Note: the PDK is modified. The flow below ran on IHP SG13G2 with a modified .lib file, in which the cells' delays, pin capacitances and power were randomly rescaled. The results are therefore not those of the original IHP SG13G2. The other PDK files (.lef, .gds, wire RC) are unchanged.

<file path="src/rtl/mem_arbiter.sv">
// Merges fetch and load/store requests onto one memory port and routes in-order
// memory responses back to their requester, dropping fetch data made stale by a flush.
module mem_arbiter #(
  parameter int ADDR_WIDTH      = 32,
  parameter int DATA_WIDTH      = 32,
  parameter int MAX_OUTSTANDING = 4,
  parameter int STARVE_LIMIT    = 4
) (
  input  logic                    i_clk,
  input  logic                    i_rst_n,
  input  logic                    i_flush,
  input  logic                    i_if_req_valid,
  output logic                    o_if_req_ready,
  input  logic [ADDR_WIDTH-1:0]   i_if_req_addr,
  output logic                    o_if_resp_valid,
  output logic [DATA_WIDTH-1:0]   o_if_resp_data,
  input  logic                    i_ls_req_valid,
  output logic                    o_ls_req_ready,
  input  logic [ADDR_WIDTH-1:0]   i_ls_req_addr,
  input  logic                    i_ls_req_we,
  input  logic [DATA_WIDTH-1:0]   i_ls_req_wdata,
  input  logic [DATA_WIDTH/8-1:0] i_ls_req_wmask,
  output logic                    o_ls_resp_valid,
  output logic [DATA_WIDTH-1:0]   o_ls_resp_data,
  output logic                    o_mem_req_valid,
  input  logic                    i_mem_req_ready,
  output logic [ADDR_WIDTH-1:0]   o_mem_req_addr,
  output logic                    o_mem_req_we,
  output logic [DATA_WIDTH-1:0]   o_mem_req_wdata,
  output logic [DATA_WIDTH/8-1:0] o_mem_req_wmask,
  input  logic                    i_mem_resp_valid,
  input  logic [DATA_WIDTH-1:0]   i_mem_resp_data,
  input  logic [31:0]             i_log_fd
);

  localparam int PW = $clog2(MAX_OUTSTANDING);
  localparam int CW = PW + 1;
  localparam int SW = $clog2(STARVE_LIMIT + 1);

  logic [PW-1:0]              wr_ptr_q, wr_ptr_d, rd_ptr_q, rd_ptr_d;
  logic [CW-1:0]              count_q, count_d;
  logic [SW-1:0]              starve_q, starve_d;
  logic [MAX_OUTSTANDING-1:0] src_q, src_d, we_q, we_d, kill_q, kill_d;
  logic                       if_resp_valid_q, if_resp_valid_d;
  logic                       ls_resp_valid_q, ls_resp_valid_d;
  logic [DATA_WIDTH-1:0]      if_resp_data_q, if_resp_data_d;
  logic [DATA_WIDTH-1:0]      ls_resp_data_q, ls_resp_data_d;

  logic full, starved, sel_if, push, pop, head_kill;

  always_comb begin
    full    = (count_q == CW'(MAX_OUTSTANDING));
    starved = (starve_q == SW'(STARVE_LIMIT));
    sel_if  = ~i_flush & (~i_ls_req_valid | (starved & i_if_req_valid));
  end

  assign o_mem_req_valid = ~full & (sel_if ? i_if_req_valid : i_ls_req_valid);
  assign o_if_req_ready  = sel_if & i_mem_req_ready & ~full;
  assign o_ls_req_ready  = ~sel_if & i_mem_req_ready & ~full;
  assign o_mem_req_addr  = sel_if ? i_if_req_addr : i_ls_req_addr;
  assign o_mem_req_we    = ~sel_if & i_ls_req_we;
  assign o_mem_req_wdata = sel_if ? '0 : i_ls_req_wdata;
  assign o_mem_req_wmask = sel_if ? '0 : i_ls_req_wmask;

  assign push      = o_mem_req_valid & i_mem_req_ready;
  assign pop       = i_mem_resp_valid & (count_q != '0);
  // A flush in the pop cycle kills the head too, so the response is dropped.
  assign head_kill = kill_q[rd_ptr_q] | i_flush;

  always_comb begin
    wr_ptr_d        = wr_ptr_q;
    rd_ptr_d        = rd_ptr_q;
    src_d           = src_q;
    we_d            = we_q;
    kill_d          = kill_q;
    starve_d        = starve_q;
    if_resp_valid_d = 1'b0;
    ls_resp_valid_d = 1'b0;
    if_resp_data_d  = if_resp_data_q;
    ls_resp_data_d  = ls_resp_data_q;

    if (i_flush) kill_d = kill_q | ~src_q;

    if (push) begin
      src_d[wr_ptr_q]  = ~sel_if;
      we_d[wr_ptr_q]   = ~sel_if & i_ls_req_we;
      kill_d[wr_ptr_q] = 1'b0;
      wr_ptr_d         = wr_ptr_q + PW'(1);
    end

    if (pop) begin
      rd_ptr_d = rd_ptr_q + PW'(1);
      if (src_q[rd_ptr_q]) begin
        ls_resp_valid_d = 1'b1;
        ls_resp_data_d  = we_q[rd_ptr_q] ? '0 : i_mem_resp_data;
      end else if (!head_kill) begin
        if_resp_valid_d = 1'b1;
        if_resp_data_d  = i_mem_resp_data;
      end
    end

    count_d = count_q + CW'(push) - CW'(pop);

    if (!i_if_req_valid || (push && sel_if)) starve_d = '0;
    else if (push && !sel_if && !starved)    starve_d = starve_q + SW'(1);
  end

  always_ff @(posedge i_clk or negedge i_rst_n) begin
    if (!i_rst_n) begin
      wr_ptr_q        <= '0;
      rd_ptr_q        <= '0;
      count_q         <= '0;
      starve_q        <= '0;
      src_q           <= '0;
      we_q            <= '0;
      kill_q          <= '0;
      if_resp_valid_q <= 1'b0;
      ls_resp_valid_q <= 1'b0;
      if_resp_data_q  <= '0;
      ls_resp_data_q  <= '0;
    end else begin
      wr_ptr_q        <= wr_ptr_d;
      rd_ptr_q        <= rd_ptr_d;
      count_q         <= count_d;
      starve_q        <= starve_d;
      src_q           <= src_d;
      we_q            <= we_d;
      kill_q          <= kill_d;
      if_resp_valid_q <= if_resp_valid_d;
      ls_resp_valid_q <= ls_resp_valid_d;
      if_resp_data_q  <= if_resp_data_d;
      ls_resp_data_q  <= ls_resp_data_d;
    end
  end

  assign o_if_resp_valid = if_resp_valid_q;
  assign o_if_resp_data  = if_resp_data_q;
  assign o_ls_resp_valid = ls_resp_valid_q;
  assign o_ls_resp_data  = ls_resp_data_q;

`ifndef SYNTHESIS
  always @(posedge i_clk) begin
    if (i_rst_n && i_mem_resp_valid && count_q == '0)
      $display("mem_arbiter: memory response with nothing outstanding at %0t", $time);
  end
`endif

endmodule
</file>
<file path="config.mk">
export PLATFORM = ihp-sg13g2
export DESIGN_NAME = mem_arbiter
export DESIGN_NICKNAME = d
export VERILOG_FILES = /design/src/rtl/mem_arbiter.sv
export SDC_FILE = /design/constraint.sdc
export NUM_CORES = 1
export LEC_CHECK = 0
export BUFFER_PORTS_ARGS = -buffer_cell sg13g2_buf_4
export CELL_PAD_IN_SITES_DETAIL_PLACEMENT = 1
export CELL_PAD_IN_SITES_GLOBAL_PLACEMENT = 1
export CORE_AREA = 20 20 217 161
export CTS_CLUSTER_DIAMETER = 50
export DETAILED_ROUTE_END_ITERATION = 10
export DIE_AREA = 0 0 237 181
export LIB_FILES = /design/modified/sg13g2_stdcell_typ_1p20V_25C.lib
export PLACE_DENSITY = 0.7
export SYNTH_ARGS = -nofsm -noshare
export SYNTH_HDL_FRONTEND = slang
export SYNTH_SLANG_ARGS = --single-unit
</file>
<file path="constraint.sdc">
create_clock -name i_clk -period 2.1 [get_ports i_clk]
set_input_delay 0.21 -clock i_clk [delete_from_list [all_inputs] [get_ports i_clk]]
set_output_delay 0.21 -clock i_clk [all_outputs]
set_load 0.02 [all_outputs]
</file>
<file path="ihp-sg13g2_excerpts/config.mk">
# Some lines of ihp-sg13g2/config.mk
# The design's config.mk overrides what is set with ?=.
export DONT_USE_CELLS += \
sg13g2_lgcp_1 \
sg13g2_sighold \
sg13g2_slgcp_1 \
sg13g2_dfrbp_2
export IO_PLACER_V ?= Metal2
export IO_PLACER_H ?= Metal3
export MIN_ROUTING_LAYER    ?= Metal2
export MAX_ROUTING_LAYER    ?= Metal5
</file>
<file path="ihp-sg13g2_excerpts/tech.lef">
# Some lines of ihp-sg13g2/lef/sg13g2_tech.lef
LAYER Metal1
  TYPE ROUTING ;
  DIRECTION HORIZONTAL ;
  PITCH 0.42 ;
  WIDTH 0.16 ;
END Metal1
LAYER Metal2
  TYPE ROUTING ;
  DIRECTION VERTICAL ;
  PITCH 0.48 ;
  WIDTH 0.20 ;
END Metal2
LAYER Metal3
  TYPE ROUTING ;
  DIRECTION HORIZONTAL ;
  PITCH 0.42 ;
  WIDTH 0.20 ;
END Metal3
LAYER Metal4
  TYPE ROUTING ;
  DIRECTION VERTICAL ;
  PITCH 0.48 ;
  WIDTH 0.20 ;
END Metal4
LAYER Metal5
  TYPE ROUTING ;
  DIRECTION HORIZONTAL ;
  PITCH 0.42 ;
  WIDTH 0.20 ;
END Metal5
# Some lines of ihp-sg13g2/lef/sg13g2_stdcell.lef
SITE CoreSite
  CLASS CORE ;
  SIZE 0.48 BY 3.78 ;
END CoreSite
</file>
<file path="ihp-sg13g2_excerpts/setRC.tcl">
# Some lines of ihp-sg13g2/setRC.tcl
# kohm/um and pF/um, for estimates until the routed wires are extracted.
set_layer_rc -layer Metal2 -resistance 2.53519E-03 -capacitance 1.69121E-04
set_layer_rc -layer Metal3 -resistance 1.54329E-03 -capacitance 1.82832E-04
set_layer_rc -layer Metal4 -resistance 6.31424E-04 -capacitance 1.66454E-04
set_layer_rc -layer Metal5 -resistance 6.84051E-04 -capacitance 8.57431E-05
set_wire_rc -signal -resistance 2.07259E-03 -capacitance 1.73072E-04
set_wire_rc -clock -resistance 2.48603E-03 -capacitance 1.44812E-04
</file>
<file path="ihp-sg13g2_excerpts/modified/cells.lib">
/* Modified .lib (not the original IHP SG13G2 values) */
/* Excerpt of the modified library that the flow read. Cells: for some kinds of gate, the type with
   the most total area after synthesis of the first run. Some cells of the worst setup path after
   synthesis of the first run are included. Delay tables are given for some arcs of that path, cut
   to the rows and columns near its slews and loads. Further tables are examples, with their first
   few index points only. Other cells, attributes and tables are omitted. */
/* /design/modified/sg13g2_stdcell_typ_1p20V_25C.lib (modified) */
library (sg13g2_stdcell_typ_1p20V_25C) {
  delay_model : table_lookup;
  capacitive_load_unit (1,pf);
  leakage_power_unit : "1pW";
  time_unit : "1ns";
  voltage_unit : "1V";
  nom_voltage : 1.2;
  power_lut_template (POWER_7x7ds1) {
    variable_1 : input_transition_time;
    variable_2 : total_output_net_capacitance;
  }
  lu_table_template (TIMING_DELAY_7x7ds1) {
    variable_1 : input_net_transition;
    variable_2 : total_output_net_capacitance;
  }
  power_lut_template (passive_POWER_7x1ds1) {
    variable_1 : input_transition_time;
  }
  cell (sg13g2_a21oi_1) {
    area : 9.072;
    cell_leakage_power : 65.2519;
    pin (Y) {
      direction : "output";
      function : "!((A1*A2)+B1)";
      timing () {
        related_pin : "A1";
        timing_sense : negative_unate;
        timing_type : combinational;
        cell_rise (TIMING_DELAY_7x7ds1) {
          index_1 ("0.0186, 0.0966");
          index_2 ("0.001, 0.0234, 0.039");
          values ( \
            "0.041281, 0.157259, 0.236488", \
            "0.0639301, 0.185823, 0.265425" \
          );
        }
      }
    }
    pin (A1) {
      direction : "input";
      capacitance : 0.00232072;
    }
    pin (A2) {
      direction : "input";
      capacitance : 0.00234811;
    }
    pin (B1) {
      direction : "input";
      capacitance : 0.00221628;
    }
  }
  cell (sg13g2_and2_1) {
    area : 9.072;
    cell_leakage_power : 99.0792;
    pin (X) {
      direction : "output";
      function : "(A*B)";
      timing () {
        related_pin : "A";
        timing_sense : positive_unate;
        timing_type : combinational;
        cell_rise (TIMING_DELAY_7x7ds1) {
          index_1 ("0.0186, 0.0966, 0.174");
          index_2 ("0.001, 0.0234, 0.039");
          values ( \
            "0.053701, 0.109416, 0.144816", \
            "0.0797746, 0.136278, 0.171616", \
            "0.0968849, 0.154058, 0.189579" \
          );
        }
      }
    }
    pin (A) {
      direction : "input";
      capacitance : 0.00183064;
    }
    pin (B) {
      direction : "input";
      capacitance : 0.00182601;
    }
  }
  cell (sg13g2_buf_16) {
    area : 45.36;
    cell_leakage_power : 1440.81;
    pin (X) {
      direction : "output";
      function : "A";
    }
    pin (A) {
      direction : "input";
      capacitance : 0.0141514;
    }
  }
  cell (sg13g2_buf_2) {
    area : 9.072;
    pin (X) {
      direction : "output";
      function : "A";
      timing () {
        related_pin : "A";
        timing_sense : positive_unate;
        timing_type : combinational;
        cell_fall (TIMING_DELAY_7x7ds1) {
          index_1 ("0.0186, 0.0966");
          index_2 ("0.001, 0.0468, 0.078");
          values ( \
            "0.0683734, 0.137276, 0.176631", \
            "0.109008, 0.179367, 0.218817" \
          );
        }
      }
    }
    pin (A) {
      direction : "input";
      capacitance : 0.00217399;
    }
  }
  cell (sg13g2_dfrbpq_1) {
    area : 48.9888;
    cell_leakage_power : 265.468;
    pin (Q) {
      direction : "output";
      function : "IQ";
      timing () {
        related_pin : "CLK";
        timing_sense : non_unate;
        timing_type : rising_edge;
        cell_rise (TIMING_DELAY_7x7ds1) {
          index_1 ("0.0186, 0.0966");
          index_2 ("0.001, 0.0234, 0.039");
          values ( \
            "0.140681, 0.1994, 0.238385", \
            "0.174495, 0.233732, 0.272821" \
          );
        }
      }
    }
    pin (CLK) {
      direction : "input";
      capacitance : 0.0026312;
      internal_power () {
        rise_power (passive_POWER_7x1ds1) {
          index_1 ("0.0186, 0.0966, 0.174");
          values ( \
            "0.0160179, 0.0154577, 0.015496" \
          );
        }
      }
    }
    pin (D) {
      direction : "input";
      capacitance : 0.00134864;
    }
    pin (RESET_B) {
      direction : "input";
      capacitance : 0.00483233;
    }
    ff (IQ,IQN) {
      clear : "RESET_B'";
      clocked_on : "CLK";
      next_state : "D";
    }
  }
  cell (sg13g2_inv_1) {
    area : 5.4432;
    cell_leakage_power : 65.5233;
    pin (Y) {
      direction : "output";
      function : "!(A)";
      timing () {
        related_pin : "A";
        timing_sense : negative_unate;
        timing_type : combinational;
        cell_fall (TIMING_DELAY_7x7ds1) {
          index_1 ("0.0186, 0.0966, 0.174");
          index_2 ("0.001, 0.0234");
          values ( \
            "0.0214745, 0.0779201", \
            "0.0428589, 0.127278", \
            "0.0544393, 0.164047" \
          );
        }
      }
    }
    pin (A) {
      direction : "input";
      capacitance : 0.00278143;
    }
  }
  cell (sg13g2_mux2_1) {
    area : 18.144;
    cell_leakage_power : 241.412;
    pin (X) {
      direction : "output";
      function : "(!S*A0)+(S*A1)";
      timing () {
        related_pin : "A0";
        timing_sense : positive_unate;
        timing_type : combinational;
        cell_rise (TIMING_DELAY_7x7ds1) {
          index_1 ("0.0186, 0.0966, 0.174");
          index_2 ("0.001, 0.0234");
          values ( \
            "0.0653205, 0.123709", \
            "0.0946831, 0.153347", \
            "0.114664, 0.174066" \
          );
        }
      }
      internal_power () {
        related_pin : "S";
        rise_power (POWER_7x7ds1) {
          index_1 ("0.0186, 0.0966, 0.174");
          index_2 ("0.001, 0.0234");
          values ( \
            "0.0118906, 0.0123892", \
            "0.0117709, 0.0122442", \
            "0.01173, 0.0121106" \
          );
        }
      }
    }
    pin (A0) {
      direction : "input";
      capacitance : 0.00283616;
    }
    pin (A1) {
      direction : "input";
      capacitance : 0.0029423;
    }
    pin (S) {
      direction : "input";
      capacitance : 0.00515132;
    }
  }
  cell (sg13g2_nand2_1) {
    area : 7.2576;
    cell_leakage_power : 64.9965;
    pin (Y) {
      direction : "output";
      function : "!(A*B)";
      timing () {
        related_pin : "A";
        timing_sense : negative_unate;
        timing_type : combinational;
        cell_rise (TIMING_DELAY_7x7ds1) {
          index_1 ("0.0186, 0.0966");
          index_2 ("0.001, 0.0234");
          values ( \
            "0.0265801, 0.101627", \
            "0.0511356, 0.15153" \
          );
        }
      }
      internal_power () {
        related_pin : "B";
        rise_power (POWER_7x7ds1) {
          index_1 ("0.0186, 0.0966");
          index_2 ("0.001, 0.0234");
          values ( \
            "0.00164961, 0.00177438", \
            "0.0015206, 0.00165926" \
          );
        }
      }
    }
    pin (A) {
      direction : "input";
      capacitance : 0.00242418;
    }
    pin (B) {
      direction : "input";
      capacitance : 0.00250162;
    }
  }
  cell (sg13g2_nor2_1) {
    area : 7.2576;
    cell_leakage_power : 58.0465;
    pin (Y) {
      direction : "output";
      function : "!(A+B)";
    }
    pin (A) {
      direction : "input";
      capacitance : 0.00255417;
    }
    pin (B) {
      direction : "input";
      capacitance : 0.00245201;
    }
  }
  cell (sg13g2_nor4_1) {
    area : 10.8864;
    pin (Y) {
      direction : "output";
      function : "!(A+B+C+D)";
      timing () {
        related_pin : "A";
        timing_sense : negative_unate;
        timing_type : combinational;
        cell_rise (TIMING_DELAY_7x7ds1) {
          index_1 ("0.0186, 0.0966");
          index_2 ("0.001, 0.0234, 0.039");
          values ( \
            "0.113553, 0.37495, 0.554651", \
            "0.138338, 0.4005, 0.580655" \
          );
        }
      }
    }
    pin (A) {
      direction : "input";
      capacitance : 0.00250887;
    }
    pin (B) {
      direction : "input";
      capacitance : 0.00252252;
    }
    pin (C) {
      direction : "input";
      capacitance : 0.00249676;
    }
    pin (D) {
      direction : "input";
      capacitance : 0.00237938;
    }
  }
  cell (sg13g2_o21ai_1) {
    area : 9.072;
    cell_leakage_power : 127.906;
    pin (Y) {
      direction : "output";
      function : "!((A1+A2)*B1)";
      timing () {
        related_pin : "A2";
        timing_sense : negative_unate;
        timing_type : combinational;
        cell_fall (TIMING_DELAY_7x7ds1) {
          index_1 ("0.0966, 0.174");
          index_2 ("0.001, 0.0234");
          values ( \
            "0.0575604, 0.155242", \
            "0.0692496, 0.18184" \
          );
        }
      }
    }
    pin (A1) {
      direction : "input";
      capacitance : 0.00236009;
    }
    pin (A2) {
      direction : "input";
      capacitance : 0.00233842;
    }
    pin (B1) {
      direction : "input";
      capacitance : 0.00224674;
    }
  }
  cell (sg13g2_or4_1) {
    area : 14.5152;
    cell_leakage_power : 85.6352;
    pin (X) {
      direction : "output";
      function : "(A+B+C+D)";
      timing () {
        related_pin : "A";
        timing_sense : positive_unate;
        timing_type : combinational;
        cell_rise (TIMING_DELAY_7x7ds1) {
          index_1 ("0.0186, 0.0966");
          index_2 ("0.001, 0.0234, 0.039");
          values ( \
            "0.071603, 0.145422, 0.192259", \
            "0.117268, 0.190925, 0.237777" \
          );
        }
      }
    }
    pin (A) {
      direction : "input";
      capacitance : 0.00186325;
    }
    pin (B) {
      direction : "input";
      capacitance : 0.00179795;
    }
    pin (C) {
      direction : "input";
      capacitance : 0.00177436;
    }
    pin (D) {
      direction : "input";
      capacitance : 0.00171525;
    }
  }
  cell (sg13g2_xnor2_1) {
    area : 14.5152;
    cell_leakage_power : 159.709;
    pin (Y) {
      direction : "output";
      function : "!(A^B)";
      timing () {
        related_pin : "A";
        timing_sense : non_unate;
        timing_type : combinational;
        cell_rise (TIMING_DELAY_7x7ds1) {
          index_1 ("0.0186, 0.0966");
          index_2 ("0.001, 0.0234");
          values ( \
            "0.0783304, 0.268438", \
            "0.11799, 0.31476" \
          );
        }
      }
    }
    pin (A) {
      direction : "input";
      capacitance : 0.00427256;
    }
    pin (B) {
      direction : "input";
      capacitance : 0.00386712;
    }
  }
}
</file>
# results with the modified .lib
== Word level (Yosys, flattened, before mapping) ==
Cells that the tools add are included.

* Flip-flop bits (word level): 88
* Bits in latches: 0
* RAM bits: 0
* ROM bits: 0
* Input port bits: 172
* Output and inout bits: 138
* Word-level logic and storage cells: 79
* Memories kept: 0

* $add $sub $neg: 5
* $mul: 0
* Div/mod/pow operators: 0
* Order comparisons: 3
* Eq/ne operators: 2
* Shift operators: 0
* Multiplexer cells: 24
* Bitwise gates (word level): 22
* Reductions and logical operators: 12

{| class="wikitable"
|+ Operator list
! kind !! number
|-
| $mux 32 || 3
|-
| $mux 4 || 3
|-
| $and 1x1->1 || 10
|-
| $mux 1 || 10
|-
| $bwmux 4 || 2
|-
| $not 4->4 || 2
|-
| $bmux 1 s2 || 3
|-
| $eq 3x3->1 const B || 2
|-
| $lt 2x3->1 const B || 2
|-
| $mux 3 || 2
|-
| $not 1->1 || 6
|-
| $add 2x1->2 const B || 2
|-
| $and 4x4->4 || 1
|-
| $logic_and 1x1->1 || 4
|-
| $or 4x4->4 || 1
|-
| $add 3x1->3 || 1
|-
| $add 3x1->3 const B || 1
|-
| $logic_not 1->1 || 3
|-
| $reduce_and 3->1 || 1
|-
| $reduce_bool 3->1 || 1
|-
| $sub 3x1->3 || 1
|-
| $demux 1 s2 || 1
|-
| $ge 2x1->1 const B || 1
|-
| $or 1x1->1 || 2
|-
| other kinds (3) || 3
|}

== Longest topological paths before layout ==
Gate-level depths: netlist of the first run.

* Depth after elaboration: 11
* Depth in mapped cells: 8
* Mapped depth without buffers: 5

== Least setup slack after synthesis of the first run ==
No wires, ideal clock.

* Path kind: input to output
* Start point: input port i_if_req_valid
* End point: output port o_if_req_ready
* Data arrival time: 0.893 ns
* Required time: 1.890 ns
* Path slack: 0.997 ns
* Stages on the path: 7
* Buffers on the path: 3
* Cell sequence: inv_1 > nor4_1 > o21ai_1 > buf_2 > buf_8 > buf_2 > nor2_1

* Longest elaborated chain between the ends: 5

{| class="wikitable"
|+ Ends and longest elaborated chain
! what !! line !! text
|-
| start, declared || 12 || <nowiki>input logic i_if_req_valid,</nowiki>
|-
| $and 1x1->1 || 54 || <nowiki>sel_if = ~i_flush & (~i_ls_req_valid | (starved & i_if_req_valid));</nowiki>
|-
| $or 1x1->1 || 54 ||
|-
| $and 1x1->1 || 54 ||
|-
| $and 1x1->1 (2 in a row) || 58 || <nowiki>assign o_if_req_ready = sel_if & i_mem_req_ready & ~full;</nowiki>
|-
| end, declared || 13 || <nowiki>output logic o_if_req_ready,</nowiki>
|}

No other way between the ends.

== Final worst setup path of the first run ==
* Start point: register starve_q[2]
* End point: output port o_mem_req_addr[24]

* Longest elaborated chain between the ends: 5

{| class="wikitable"
|+ Ends and longest elaborated chain
! what !! line !! text
|-
| start, declared || 42 || <nowiki>logic [SW-1:0] starve_q, starve_d;</nowiki>
|-
| start signal, assigned || 125 || <nowiki>starve_q <= starve_d;</nowiki>
|-
| $eq 3x3->1 || 53 || <nowiki>starved = (starve_q == SW'(STARVE_LIMIT));</nowiki>
|-
| $and 1x1->1 || 54 ||
|-
| $or 1x1->1 || 54 ||
|-
| $and 1x1->1 || 54 ||
|-
| $mux 32 || 60 || <nowiki>assign o_mem_req_addr = sel_if ? i_if_req_addr : i_ls_req_addr;</nowiki>
|-
| end, declared || 27 || <nowiki>output logic [ADDR_WIDTH-1:0] o_mem_req_addr,</nowiki>
|}

No other way between the ends.

== Use of the excerpt's cells after synthesis of the first run ==
{| class="wikitable"
|+ Instances and area
! cell !! number !! area of all instances (um^2)
|-
| dfrbpq_1 || 88 || 4311.0
|-
| mux2_1 || 70 || 1270.1
|-
| nand2_1 || 69 || 500.8
|-
| and2_1 || 39 || 353.8
|-
| o21ai_1 || 39 || 353.8
|-
| buf_16 || 3 || 136.1
|-
| buf_2 || 15 || 136.1
|-
| a21oi_1 || 9 || 81.6
|-
| nor2_1 || 11 || 79.8
|-
| inv_1 || 12 || 65.3
|-
| xnor2_1 || 3 || 43.5
|-
| or4_1 || 2 || 29.0
|-
| nor4_1 || 2 || 21.8
|-
| types not in the excerpt (18) || 42 || 609.6
|-
| total || 404 || 7992.4
|}

== Worst setup path after synthesis of the first run, arc by arc ==
No wires, ideal clock.

* Path kind: input to output
* Arrival at the input port: 0.2100 ns

{| class="wikitable"
|+ Arcs
! cell !! pins !! edge in and out !! input transition (ns) !! load capacitance (pF) !! cell delay (ns)
|-
| inv_1 || A to Y || rise to fall || 0.0000 || 0.0094 || 0.0351
|-
| nor4_1 || A to Y || fall to rise || 0.0338 || 0.0025 || 0.1356
|-
| o21ai_1 || A2 to Y || rise to fall || 0.1042 || 0.0021 || 0.0637
|-
| buf_2 || A to X || fall to fall || 0.0320 || 0.0152 || 0.0968
|-
| buf_8 || A to X || fall to fall || 0.0410 || 0.0309 || 0.0944
|-
| buf_2 || A to X || fall to fall || 0.0312 || 0.0185 || 0.1013
|-
| nor2_1 || B to Y || fall to rise || 0.0463 || 0.0200 || 0.1565
|}

* Data arrival time: 0.8934 ns
* Required time: 1.8900 ns
* Path slack: 0.9966 ns

# results with the modified .lib
==> Implementation_results.wiki, run 1 <==
{| class="wikitable"
! Metric !! Value
|-
| Share of power burned in registers || around half
|-
| Outcome || complete, but fails checks
|-
| #FFs+latches synth || 88
|-
| Global-route congestion overflow total || 0
|-
| Largest net degree at the start of global routing || 17
|-
| DPL Wire Length || ~22 mm
|-
| Final-report hold violation count || 0
|-
| P_int || between 8 and 9 mW
|-
| Post-detailed-routing wire length || 24.7 mm
|-
| I/O Buffers || ~280
|-
| Required time at the endpoint of the critical path || between 1.5 and 2 ns
|-
| Routability cong. || between 0.5 and 0.6
|-
| Hold buffer count at CTS || 0
|-
| All-Layer GR Usage || between 7 and 8%
|-
| Share of post-route cells with drive strength above 1 || a little over two fifths
|-
| Total nets after synthesis || ~580
|-
| Post-layout min period || 1.72 ns
|-
| Switching power of the nets || ~1.8 mW
|-
| Post-Layout Inst Area || 12700 sq um
|-
| Failing checks || fanout limit
|-
| Path type of the worst setup path || reg2out
|-
| I/O pin total || just over 300
|-
| Cell type with the largest total area after synthesis || dfrbpq_1
|-
| WP data arrival || ~1.5 ns
|-
| Cell Area, Synth || 7990 sq um
|-
| Vias/cell || about 5.3
|-
| Beginning of the worst hold path || i_mem_resp_data[26]
|-
| Startpoint of the most critical register-to-register path || rd_ptr_q[1]$_DFFE_PN0P_
|-
| Finish-stage setup viols || 0
|-
| Vias in the first global route || roughly 4500
|-
| Clock root buffer || buf_8
|-
| TritonCTS clock tree || done
|-
| Share of synthesized area occupied by flip-flops and latches || between 50% and 60%
|-
| Relative slew margins || between 80% and 90%
|-
| Kind of path behind the tightest hold check || in2reg
|-
| Area used by multi-input combinational logic || 3140 sq um
|-
| Area of the core region || between 20000 and 30000 sq um
|-
| Maximum level of the CTS H-tree || 4
|-
| Sequential standard cell area || roughly 4300 sq um
|-
| Post-CTS setup buffer count || 0
|-
| ANT nets after route || 0
|-
| Placed Cells incl. Taps || roughly 700
|-
| # nets final || about 890
|-
| ANT cells || 0
|-
| Setup Slack @ Placement || between 0.5 and 0.6 ns
|-
| Initial detailed-routing violation count || 95
|-
| Transition time of the tightest slew-check pin || around 0.44 ns
|-
| Row Count || 36
|-
| Peak supply drop || between 0.01 and 0.015 V
|-
| Finished Layout Cells || between 700 and 800
|-
| Setup TNS || 0 ns
|-
| Hold path cells || 3
|-
| Placed Area || 11900 sq um
|-
| Fill count || about 1700
|-
| Fin Clk Skew || approximately 0.0042 ns
|-
| Unrepaired setup endpoints after global routing || no
|-
| Reg2reg path depth || 5
|-
| Die extent in y || roughly 180 um
|-
| First-pass GRT wire length || about 36 mm
|-
| Avg Cell Area, Syn || 19.8 sq um
|-
| Total number of yosys warnings || 1
|-
| Drt drc || 0
|-
| Main synth FF type || dfrbpq_1
|-
| Layout Area Growth over Synthesis || 58.8%
|-
| Clk network pwr share || 22.0%
|-
| Fraction of post-synthesis cell area in the top cell type by area || a little over half
|-
| CTS Buf Count || 17
|-
| Post-cts resize count || 0
|-
| Pins over their fanout limit || 1
|-
| Number of buffers on the longest clock path || 2
|-
| Pins over their slew limit || 0
|-
| Well-Tap Cells || 0
|-
| Post-Route Utilization || 47.4%
|-
| Setup crit end kind || output pin
|-
| Effective utilization at floorplan || between 20 and 30%
|-
| Fin crit share || just over 80%
|-
| Routed via count || around 3800
|-
| Sort of element at the start of the critical path || register
|-
| Clock sink count || 88
|-
| Routed WL per cell || 34.1 um
|-
| Number of standard cells after synthesis || slightly above 400
|-
| Cells taking the most area after synthesis || dfrbpq_1 (54%), mux2_1 (16%), nand2_1 (6.3%), and2_1 (4.4%), o21ai_1 (4.4%)
|-
| Maximum clock rate || approximately 580 MHz
|-
| Power density over the cells || 782 nW/um^2
|-
| Final Worst Setup Slack || 0.376 ns
|-
| Leakage power summed over all cells || approximately 940 nW
|-
| Number of distinct library cells after synthesis || 31
|-
| Clock latency reported for the late side of the worst-skew pair || 0.31 ns
|-
| Critical-path maximum fanout || 8
|-
| Die footprint || about 43000 sq um
|-
| Worst setup slack for register-to-register paths || 0.56 ns
|-
| Hold EP || o_ls_resp_data[26]$_DFFE_PN0P_
|-
| Detailed-routing iteration count for the pre-antenna-repair pass || 4
|-
| Switching portion of total power || roughly 19%
|-
| Number of maximum-capacitance violations || 0
|-
| Gate power share || 28.1%
|-
| Reg-to-Reg End || o_if_resp_data[21]$_DFFE_PN0P_
|-
| Horizontal die dimension || around 240 um
|-
| Clock input transition at the sequential cells of the worst setup and hold paths || 0.03 ns
|-
| Initial antenna violation count || 0
|}
per-layer routing:
metal | part of all wire, % | wire (um) | global-route usage, %
Metal5 | 0 | 0 | 0
Metal3 | 35 | 8720 | 10.2
Metal2 | 64 | 15800 | 21.4
Metal4 | 0.67 | 166 | 0
registers in the layout (all words and copies together) (netlist names):
signal,flops
starve_q,3
kill_q,4
o_ls_resp_data,32
we_q,4
wr_ptr_q,2
count_q,3
rd_ptr_q,2
o_if_resp_data,32
o_if_resp_valid,1
o_ls_resp_valid,1
src_q,4
Yosys cell counts (3+ instances only):
master	n
nor2_1	11
xnor2_1	3
a21oi_1	9
xor2_1	3
inv_1	12
and2_1	39
nand3_1	4
mux2_2	3
nand2b_1	3
nand2_1	69
mux2_1	70
buf_8	3
dfrbpq_1	88
nor2b_1	3
buf_16	3
buf_4	8
o21ai_1	39
buf_2	15
cell usage in the layout, fill, tap and decap left out:
cell	Yosys	layout
nand2_1	69	69
nand3_1	4	4
xnor2_1	3	3
buf_4	8	277
a221oi_1	1	1
nor3_1	2	2
nor2_1	11	11
mux2_1	70	70
buf_2	15	4
or2_1	1	1
and4_1	1	1
a21oi_1	9	9
nor4_1	2	2
mux4_1	2	2
nor2b_1	3	3
xor2_1	3	3
buf_8	3	1
buf_16	3	16
o21ai_1	39	39
and2_1	39	39
nand3b_1	1	1
mux2_2	3	3
a22oi_1	1	1
inv_1	12	20
buf_1	2	44
or4_1	2	2
nand2b_1	3	3
dfrbpq_1	88	88
nand2b_2	2	2
a21o_1	1	1
nor3_2	1	1
stage by stage:
step	total power [mW]	hold WS, ns
2_1_floorplan	6.40	0.230
3_3_place_gp	7.73	0.245
3_5_place_dp	7.82	0.246
4_1_cts	10.0	0.0570
5_1_grt	10.3	0.0522
6_report	9.92	0.0771
power by group through the flow:
stage / Combinational, mW / Clock, mW / Sequential [mW]
6_report: 2.78 / 2.18 / 4.96
5_1_grt: 2.99 / 2.28 / 5.02
4_1_cts: 2.82 / 2.21 / 4.97
3_5_place_dp: 2.82 / 0 / 4.99
3_3_place_gp: 2.76 / 0 / 4.97
2_1_floorplan: 1.21 / 0 / 5.18
cell type report:
| cell class | instances | share of cell area [%] |
|---|---|---|
| Sequential cell | 88 | 34.0 |
| Multi-Input combinational cell | 273 | 24.8 |
| Timing Repair Buffer | 325 | 34.5 |
| Inverter | 12 | 0.515 |
| Clock buffer | 17 | 5.91 |
| Clock inverter | 8 | 0.343 |
kinds of logic (layout without fill, tap and decap cells):
logic type             Yosys count  after routing  synth area share [%]
flip-flops                      88             88                  53.9
buffers and inverters           43            362                  6.74
XOR/XNOR                         6              6                  1.09
AO/OA/AOI/OAI                   51             51                  5.92
AND/OR/NAND/NOR                141            141                  14.7
multiplexers                    75             75                  17.6
critical path, stage by stage (launching register included):
cell	delay, ns
dfrbpq_1	0.18
inv_1	0.05
nor4_1	0.04
o21ai_1	0.14
buf_1	0.22
buf_1	0.28
mux2_1	0.19
buf_4	0.11
worst max path at each step:
stage | endpoint | cells past startpoint | from | slack (ns)
2_1_floorplan | o_if_req_ready | 7 | i_if_req_valid | 1.0
5_1_grt | o_mem_req_addr[0] | 8 | starve_q[2]$_DFFE_PN0P_ | 0.17
4_1_cts | o_mem_req_addr[0] | 8 | starve_q[2]$_DFFE_PN0P_ | 0.33
6_report | o_mem_req_addr[24] | 7 | starve_q[2]$_DFFE_PN0P_ | 0.38
3_3_place_gp | o_mem_req_addr[0] | 9 | i_if_req_valid | 0.53
3_5_place_dp | o_mem_req_addr[0] | 9 | i_if_req_valid | 0.50
Power figures use the tool's default switching activity.
==> inputs of run 2 (changes only) <==
==> constraint.sdc (replaced) <==
create_clock -name i_clk -period 1.7 [get_ports i_clk]
set_input_delay 0.17 -clock i_clk [delete_from_list [all_inputs] [get_ports i_clk]]
set_output_delay 0.17 -clock i_clk [all_outputs]
set_load 0.02 [all_outputs]
# results with the modified .lib
==> run 2 against run 1 <==
Compared with the run above: the run still ends with fanout limit unresolved; design area grew 0.76%; first-iteration DRC count grew 12%; sequential power up 24%; sequential share of layout area fell by 0.26 points; register-to-register slack worse by 0.31 ns; routed wire length decreased by 0.18%; cell count up 1.4%; flip-flop and latch count unchanged; power up 24%; critical path depth is 1 lower; critical endpoint is now o_mem_req_addr[29]; largest power group unchanged; highest routed layer unchanged.
==> Implementation_results.wiki, run 2 (synthesis results as in run 1) <==
{| class="wikitable"
! Metric !! Value
|-
| Clock root buffer || buf_8
|-
| Critical-path maximum fanout || 8 (unchanged)
|-
| Placed Area || 12000 sq um (+0.52%)
|-
| I/O Buffers || 277 (unchanged)
|-
| Routed via count || 3928 (+2.1%)
|-
| Area of the core region || 26800 sq um (unchanged)
|-
| DPL Wire Length || 21.4 mm (-1.1%)
|-
| Leakage power summed over all cells || 930 nW (-0.96%)
|-
| Horizontal die dimension || 237 um (unchanged)
|-
| Setup crit end kind || output pin
|-
| Layout Area Growth over Synthesis || 60.0%
|-
| Most common cell on crit path || buf_4
|-
| Clock input transition at the sequential cells of the worst setup and hold paths || 0.03 ns (about the same)
|-
| Number of maximum-capacitance violations || 0 (unchanged)
|-
| Power density over the cells || 961 nW/um^2 (+23%)
|-
| Startpoint of the most critical register-to-register path || rd_ptr_q[1]$_DFFE_PN0P_
|-
| Number of buffers on the longest clock path || 2 (unchanged)
|-
| I/O pin total || 310 (unchanged)
|-
| Clock latency reported for the late side of the worst-skew pair || 0.31 ns (about the same)
|-
| Maximum clock rate || roughly 660 MHz
|-
| Reg-to-Reg End || o_if_resp_data[25]$_DFFE_PN0P_
|-
| Clock sink count || 88 (unchanged)
|-
| Well-Tap Cells || 0 (unchanged)
|-
| Beginning of the worst hold path || i_mem_resp_data[15]
|-
| WP data arrival || 1.35 ns (-0.16 ns)
|-
| Pins over their slew limit || 0 (unchanged)
|-
| Vias in the first global route || 4541 (+2.0%)
|-
| Drt drc || 0 (unchanged)
|-
| All-Layer GR Usage || 7.58% (-0.040 points)
|-
| Finish-stage setup viols || 0 (unchanged)
|-
| Largest net degree at the start of global routing || 17 (unchanged)
|-
| Sequence of cells on the critical path || nor4_1 > o21ai_1 > buf_2 > buf_4 > mux2_1 > buf_4
|-
| Kind of path behind the tightest hold check || in2reg
|-
| Relative slew margins || 86.7% (+4.3 points)
|-
| Failing checks || fanout limit
|-
| Slowest-stage cell, CP || dfrbpq_1
|-
| Transition time of the tightest slew-check pin || 0.333 ns (-0.107 ns)
|-
| Post-Layout Inst Area || 12800 sq um (+0.76%)
|-
| Reg2reg path depth || 5 (unchanged)
|-
| Fin Clk Skew || 0.00714 ns (+0.00294 ns)
|-
| Routed WL per cell || 33.6 um (-1.5%)
|-
| Final-report hold violation count || 0 (unchanged)
|-
| Initial antenna violation count || 0 (unchanged)
|-
| Final Worst Setup Slack || 0.179 ns (-0.197 ns)
|-
| Row Count || 36 (unchanged)
|-
| Hold path cells || 3 (unchanged)
|-
| TritonCTS clock tree || done
|-
| Peak supply drop || 0.0148 V (+36%)
|-
| Initial detailed-routing violation count || 106 (+12%)
|-
| Post-layout min period || 1.52 ns
|-
| Finished Layout Cells || 733 (+1.4%)
|-
| ANT cells || 0 (unchanged)
|-
| Post-Route Utilization || 47.7% (+0.36 points)
|-
| Sort of element at the start of the critical path || register
|-
| Global-route congestion overflow total || 0 (unchanged)
|-
| Die extent in y || 181 um (unchanged)
|-
| Setup Slack @ Placement || 0.221 ns (-0.283 ns)
|-
| Maximum level of the CTS H-tree || 4 (unchanged)
|-
| Largest incremental delay on the critical path || 0.20 ns (-0.08 ns)
|-
| Placed Cells incl. Taps || 707 (+1.3%)
|-
| Required time at the endpoint of the critical path || 1.53 ns (-0.36 ns)
|-
| Unrepaired setup endpoints after global routing || yes
|-
| Post-detailed-routing wire length || 24.6 mm (-0.18%)
|-
| Path type of the worst setup path || reg2out
|-
| Most frequent cells in the layout || buf_4 (278), dfrbpq_1 (88), mux2_1 (70)
|-
| Most common library cell in the layout ignoring fill and taps || buf_4
|-
| Effective utilization at floorplan || 29.8% (unchanged)
|-
| Share of post-route cells with drive strength above 1 || 42.2% (+0.11 points)
|-
| Worst setup slack for register-to-register paths || 0.25 ns (-0.31 ns)
|-
| First-pass GRT wire length || 36.3 mm (+0.38%)
|-
| Hold EP || o_ls_resp_data[15]$_DFFE_PN0P_
|-
| Die footprint || 42900 sq um (unchanged)
|-
| Outcome || complete, but fails checks
|-
| # nets final || 899 (+1.1%)
|-
| CTS Buf Count || 17 (unchanged)
|-
| ANT nets after route || 0 (unchanged)
|-
| Pins over their fanout limit || 1 (unchanged)
|-
| Fin crit share || between 80% and 90%
|-
| Routability cong. || 0.577 (-0.60%)
|-
| Vias/cell || 5.36 (+0.69%)
|-
| Final Hold Slack || 0.0323 ns (-0.0448 ns)
|-
| Detailed-routing iteration count for the pre-antenna-repair pass || 4 (unchanged)
|}
run 2: cell types whose count changed in the layout (fill, tap and decap cells not counted), sizes merged:
cell	previous run	this run
dlygate4sd3	0	1
buf	342	351
run 2: final cells by class:
type | instances | area [sq um]
inverter | 12 | 65.3
fill | 1749 | 14000
multi-input combinational | 273 | 3140
clock inverter | 8 | 43.5
clock buffer | 17 | 749
timing repair buffer | 335 | 4470
sequential | 88 | 4310
run 2: layer usage:
metal	GRT usage, %	vias to the layer above	wire [um]
Metal1	-	2085	-
Metal2	21.2	1828	15700
Metal3	10.2	15	8860
Metal4	0	0	97
Metal5	0	-	0
run 2: worst max path at each step:
stage                             from                             end  depth (start not counted)
3_5_place_dp            i_if_req_valid              o_mem_req_addr[29]                          8
5_1_grt        starve_q[2]$_DFFE_PN0P_             o_mem_req_wdata[13]                          8
3_3_place_gp            i_if_req_valid              o_mem_req_addr[24]                          8
4_1_cts        starve_q[1]$_DFFE_PN0P_              o_mem_req_addr[25]                          6
6_report       starve_q[1]$_DFFE_PN0P_              o_mem_req_addr[29]                          6
2_1_floorplan  rd_ptr_q[1]$_DFFE_PN0P_  o_if_resp_data[10]$_DFFE_PN0P_                          6
run 2: repair_timing:
| item | in CTS | in global routing |
|---|---|---|
| hold endpoints to repair | 0 | 1 |
| hold buffers | 0 | 1 |
| endpoints found under the setup margin | 0 | 35 |
| setup buffers | 0 | 0 |
| resized for setup | 0 | 8 |
run 2: worst max-delay path: cells and delay by family, from the launching register on:
kind,cells,cell delay (ns)
AND/OR/NAND/NOR,1,0.06
AO/OA/AOI/OAI,1,0.14
multiplexers,1,0.16
buffers and inverters,3,0.48
flip-flops,1,0.20
run 2: per-stage QoR:
step	TNS (ns)	power, mW
final	0	12.3
after global routing	-0.00152	12.7
after CTS	0	12.4
after detailed placement	0	9.67
after global placement	0	9.57
after floorplan	0	7.90
run 2: where the power goes:
part	switching [mW]	internal, mW	total [mW]
logic	1.34	2.12	3.46
clock network	0.588	2.10	2.69
registers	0.344	5.79	6.13
total	2.28	10.0	12.3
==> inputs of run 3 (changes only) <==
==> config.mk (replaced) <==
export PLATFORM = ihp-sg13g2
export DESIGN_NAME = mem_arbiter
export DESIGN_NICKNAME = d
export VERILOG_FILES = /design/src/rtl/mem_arbiter.sv
export SDC_FILE = /design/constraint.sdc
export NUM_CORES = 1
export LEC_CHECK = 0
export ABC_AREA = 1
export BUFFER_PORTS_ARGS = -buffer_cell sg13g2_buf_4
export CELL_PAD_IN_SITES_DETAIL_PLACEMENT = 1
export CELL_PAD_IN_SITES_GLOBAL_PLACEMENT = 1
export CORE_AREA = 20 20 216 160
export CTS_CLUSTER_DIAMETER = 50
export DETAILED_ROUTE_END_ITERATION = 10
export DIE_AREA = 0 0 236 180
export LIB_FILES = /design/modified/sg13g2_stdcell_typ_1p20V_25C.lib
export PLACE_DENSITY = 0.71
export SYNTH_ARGS = -nofsm -noshare
export SYNTH_HDL_FRONTEND = slang
export SYNTH_SLANG_ARGS = --single-unit
# results with the modified .lib
==> run 3 against run 2 <==
Compared with the run above: the run still ends with fanout limit unresolved; sequential power rose by 1%; clock skew fell by 0.0033 ns; non-clock buffer count rose by 4; utilization rose by 0.59 points; routed wire length rose by 7.7%; setup slack got worse by 0.067 ns; critical path type unchanged; combinational power rose by 6.1%; via count rose by 4.0%; synthesized area fell by 0.89%; power rose by 2.6%; hold slack improved by 0.0099 ns; synthesized cell count rose by 5.9%.
==> Implementation_results.wiki, run 3 <==
{| class="wikitable"
! Metric !! Value
|-
| Failing checks || fanout limit
|-
| WP data arrival || 1.42 ns (+0.07 ns)
|-
| Row Count || 36 (unchanged)
|-
| Die extent in y || 180 um (-0.55%)
|-
| Main synth FF type || dfrbpq_1
|-
| Post-layout min period || 1.59 ns (+0.0671 ns)
|-
| Initial antenna violation count || 0 (unchanged)
|-
| Most frequent cells in the layout || buf_4 (278), dfrbpq_1 (88), mux2_1 (65)
|-
| Area of the core region || 26600 sq um (-0.49%)
|-
| TritonCTS clock tree || done
|-
| Worst setup slack for register-to-register paths || 0.32 ns (+0.07 ns)
|-
| Most frequent cell after synthesis || dfrbpq_1
|-
| Maximum level of the CTS H-tree || 4 (unchanged)
|-
| Number of buffers on the longest clock path || 2 (unchanged)
|-
| Reg2reg path depth || 7 (+2)
|-
| Placed Cells incl. Taps || 736 (+4.1%)
|-
| Finish-stage setup viols || 0 (unchanged)
|-
| Clock input transition at the sequential cells of the worst setup and hold paths || 0.03 ns (about the same)
|-
| Most common library cell in the layout ignoring fill and taps || buf_4
|-
| Total number of yosys warnings || 1 (unchanged)
|-
| Final Hold Slack || 0.0423 ns (+0.00993 ns)
|-
| Total nets after synthesis || 600 (+4.2%)
|-
| Avg Cell Area, Syn || 18.5 sq um (-6.4%)
|-
| Peak supply drop || 0.0230 V (+55%)
|-
| First-pass GRT wire length || 38.3 mm (+5.3%)
|-
| Hold EP || o_ls_resp_data[9]$_DFFE_PN0P_
|-
| I/O pin total || 310 (unchanged)
|-
| Clock root buffer || buf_8
|-
| I/O Buffers || 277 (unchanged)
|-
| Sort of element at the start of the critical path || register
|-
| Layout Area Growth over Synthesis || 62.6%
|-
| Fin crit share || 93.4% (+3.9 points)
|-
| List of most frequent post-synthesis cells || dfrbpq_1 (88), mux2_1 (65), inv_1 (56)
|-
| CTS Buf Count || 17 (unchanged)
|-
| Number of standard cells after synthesis || 428 (+5.9%)
|-
| Well-Tap Cells || 0 (unchanged)
|-
| Post-layout total power || 12.6 mW (+2.6%)
|-
| Power density over the cells || 978 nW/um^2 (+1.8%)
|-
| Number of maximum-capacitance violations || 0 (unchanged)
|-
| Fin Clk Skew || 0.00388 ns (-0.00327 ns)
|-
| Fraction of post-synthesis cell area in the top cell type by area || 54.4% (+0.48 points)
|-
| Detailed-routing iteration count for the pre-antenna-repair pass || 4 (unchanged)
|-
| Vias in the first global route || 4595 (+1.2%)
|-
| Pins over their fanout limit || 1 (unchanged)
|-
| Setup TNS || 0 ns (unchanged)
|-
| Number of distinct library cells after synthesis || 27 (-13%)
|-
| ANT cells || 0 (unchanged)
|-
| Largest net degree at the start of global routing || 17 (unchanged)
|-
| Global-route congestion overflow total || 0 (unchanged)
|-
| Drt drc || 0 (unchanged)
|-
| Final-report hold violation count || 0 (unchanged)
|-
| Maximum clock rate || 630 MHz (-4.2%)
|-
| Kind of path behind the tightest hold check || in2reg
|-
| Startpoint of the most critical register-to-register path || rd_ptr_q[0]$_DFFE_PN0P_
|-
| Share of synthesized area occupied by flip-flops and latches || 54.4% (+0.48 points)
|-
| Share of post-route cells with drive strength above 1 || 41.9% (-0.25 points)
|-
| Outcome || complete, but fails checks
|-
| Finished Layout Cells || 766 (+4.5%)
|-
| Initial detailed-routing violation count || 102 (-3.8%)
|-
| Reg-to-Reg End || o_if_resp_data[6]$_DFFE_PN0P_
|-
| Post-detailed-routing wire length || 26.5 mm (+7.7%)
|-
| Die footprint || 42500 sq um (-0.97%)
|-
| Post-Route Utilization || 48.3% (+0.59 points)
|-
| Effective utilization at floorplan || 29.7% (-0.12 points)
|-
| Transition time of the tightest slew-check pin || 0.279 ns (-0.0538 ns)
|-
| Leakage power summed over all cells || 909 nW (-2.2%)
|-
| Hold path cells || 3 (unchanged)
|-
| ANT nets after route || 0 (unchanged)
|-
| Critical-path maximum fanout || 8 (unchanged)
|-
| Setup crit end kind || output pin
|-
| All-Layer GR Usage || 8.18% (+0.60 points)
|-
| Routed via count || 4085 (+4.0%)
|-
| Cell type with the largest total area after synthesis || dfrbpq_1
|-
| Clock latency reported for the late side of the worst-skew pair || 0.31 ns (about the same)
|-
| Pins over their slew limit || 0 (unchanged)
|-
| Cell Area, Synth || 7920 sq um (-0.89%)
|-
| Beginning of the worst hold path || i_mem_resp_data[9]
|-
| #FFs+latches synth || 88 (unchanged)
|-
| Required time at the endpoint of the critical path || 1.53 ns (about the same)
|-
| Relative slew margins || 88.9% (+2.1 points)
|-
| Routability cong. || 0.535 (-7.2%)
|-
| Vias/cell || 5.33 (-0.48%)
|-
| # nets final || 932 (+3.7%)
|-
| Clock sink count || 88 (unchanged)
|-
| DPL Wire Length || 23.4 mm (+9.1%)
|-
| Fill count || 1755 (+0.34%)
|-
| Horizontal die dimension || 236 um (-0.42%)
|-
| Cells taking the most area after synthesis || dfrbpq_1 (54%), mux2_1 (15%), o21ai_1 (4.7%), and2_1 (4.2%), inv_1 (3.8%)
|-
| Path type of the worst setup path || reg2out
|-
| Routed WL per cell || 34.6 um (+3.1%)
|}
==> run 3: cell families (layout without fill, tap and decap cells) <==
logic type	after synthesis	count (layout)	synth area share [%]
flops	88	88	54.4
compound gates	62	62	7.31
simple gates	122	122	13.5
buf+inv	84	422	8.61
mux	65	65	14.9
xor+xnor	7	7	1.28
==> run 3: worst max path at each step <==
stage,startpoint,end,slack (ns),cells past startpoint
3_5_place_dp,starve_q[1]$_DFFE_PN0P_,o_mem_req_addr[29],0.19,7
5_1_grt,starve_q[0]$_DFFE_PN0P_,o_mem_req_wdata[4],-0.03,9
4_1_cts,starve_q[0]$_DFFE_PN0P_,o_mem_req_wmask[0],0.01,9
2_1_floorplan,starve_q[0]$_DFFE_PN0P_,o_mem_req_addr[10],0.71,7
6_report,starve_q[0]$_DFFE_PN0P_,o_mem_req_wdata[4],0.11,9
3_3_place_gp,i_if_req_valid,o_mem_req_wdata[30],0.25,9
==> run 3: layout make-up <==
| class | instances | area (sq um) | share of cell area [%] |
|---|---|---|---|
| clock buffers | 17 | 749 | 5.82 |
| clock inverters | 8 | 43.5 | 0.338 |
| inverters | 58 | 323 | 2.51 |
| multi-input cells | 256 | 2940 | 22.8 |
| flip-flops and latches | 88 | 4310 | 33.5 |
| repair buffers | 339 | 4510 | 35.0 |
==> run 3: critical path: stages (launching register included) <==
cell and delay [ns]:
dfrbpq_1 0.16, inv_1 0.04, nand3b_1 0.15, nor3_2 0.11
nor2_2 0.10, buf_2 0.14, buf_2 0.14, buf_1 0.11
and2_1 0.07, buf_4 0.09
==> run 3: report_power, final <==
| part | internal (mW) | total (mW) | switching [mW] |
|---|---|---|---|
| Sequential | 5.88 | 6.22 | 0.343 |
| Combinational | 2.19 | 3.67 | 1.49 |
| Clock | 2.10 | 2.70 | 0.602 |
==> run 3: routing by layer <==
| metal | track usage, % | part of all wire (%) | vias to the layer above | wire length (um) |
|---|---|---|---|---|
| Metal1 | - | - | 2136 | - |
| Metal2 | 23.1 | 65 | 1929 | 17200 |
| Metal3 | 10.8 | 35 | 20 | 9320 |
| Metal4 | 0 | 0.20 | 0 | 54 |
| Metal5 | 0 | 0 | - | 0 |
==> run 3: what timing repair did <==
item / CTS / global route
hold buffers: 0 / 0
resized for setup: 4 / 6
setup buffers: 0 / 5
setup endpoints to repair: 44 / 41
pin swaps: 0 / 1
==> run 3: metrics by stage <==
step	setup WS, ns	cell area (sq um)
2_1_floorplan	0.711	7920
3_3_place_gp	0.250	12000
3_5_place_dp	0.191	12000
4_1_cts	0.0112	12800
5_1_grt	-0.0332	12900
6_report	0.112	12900
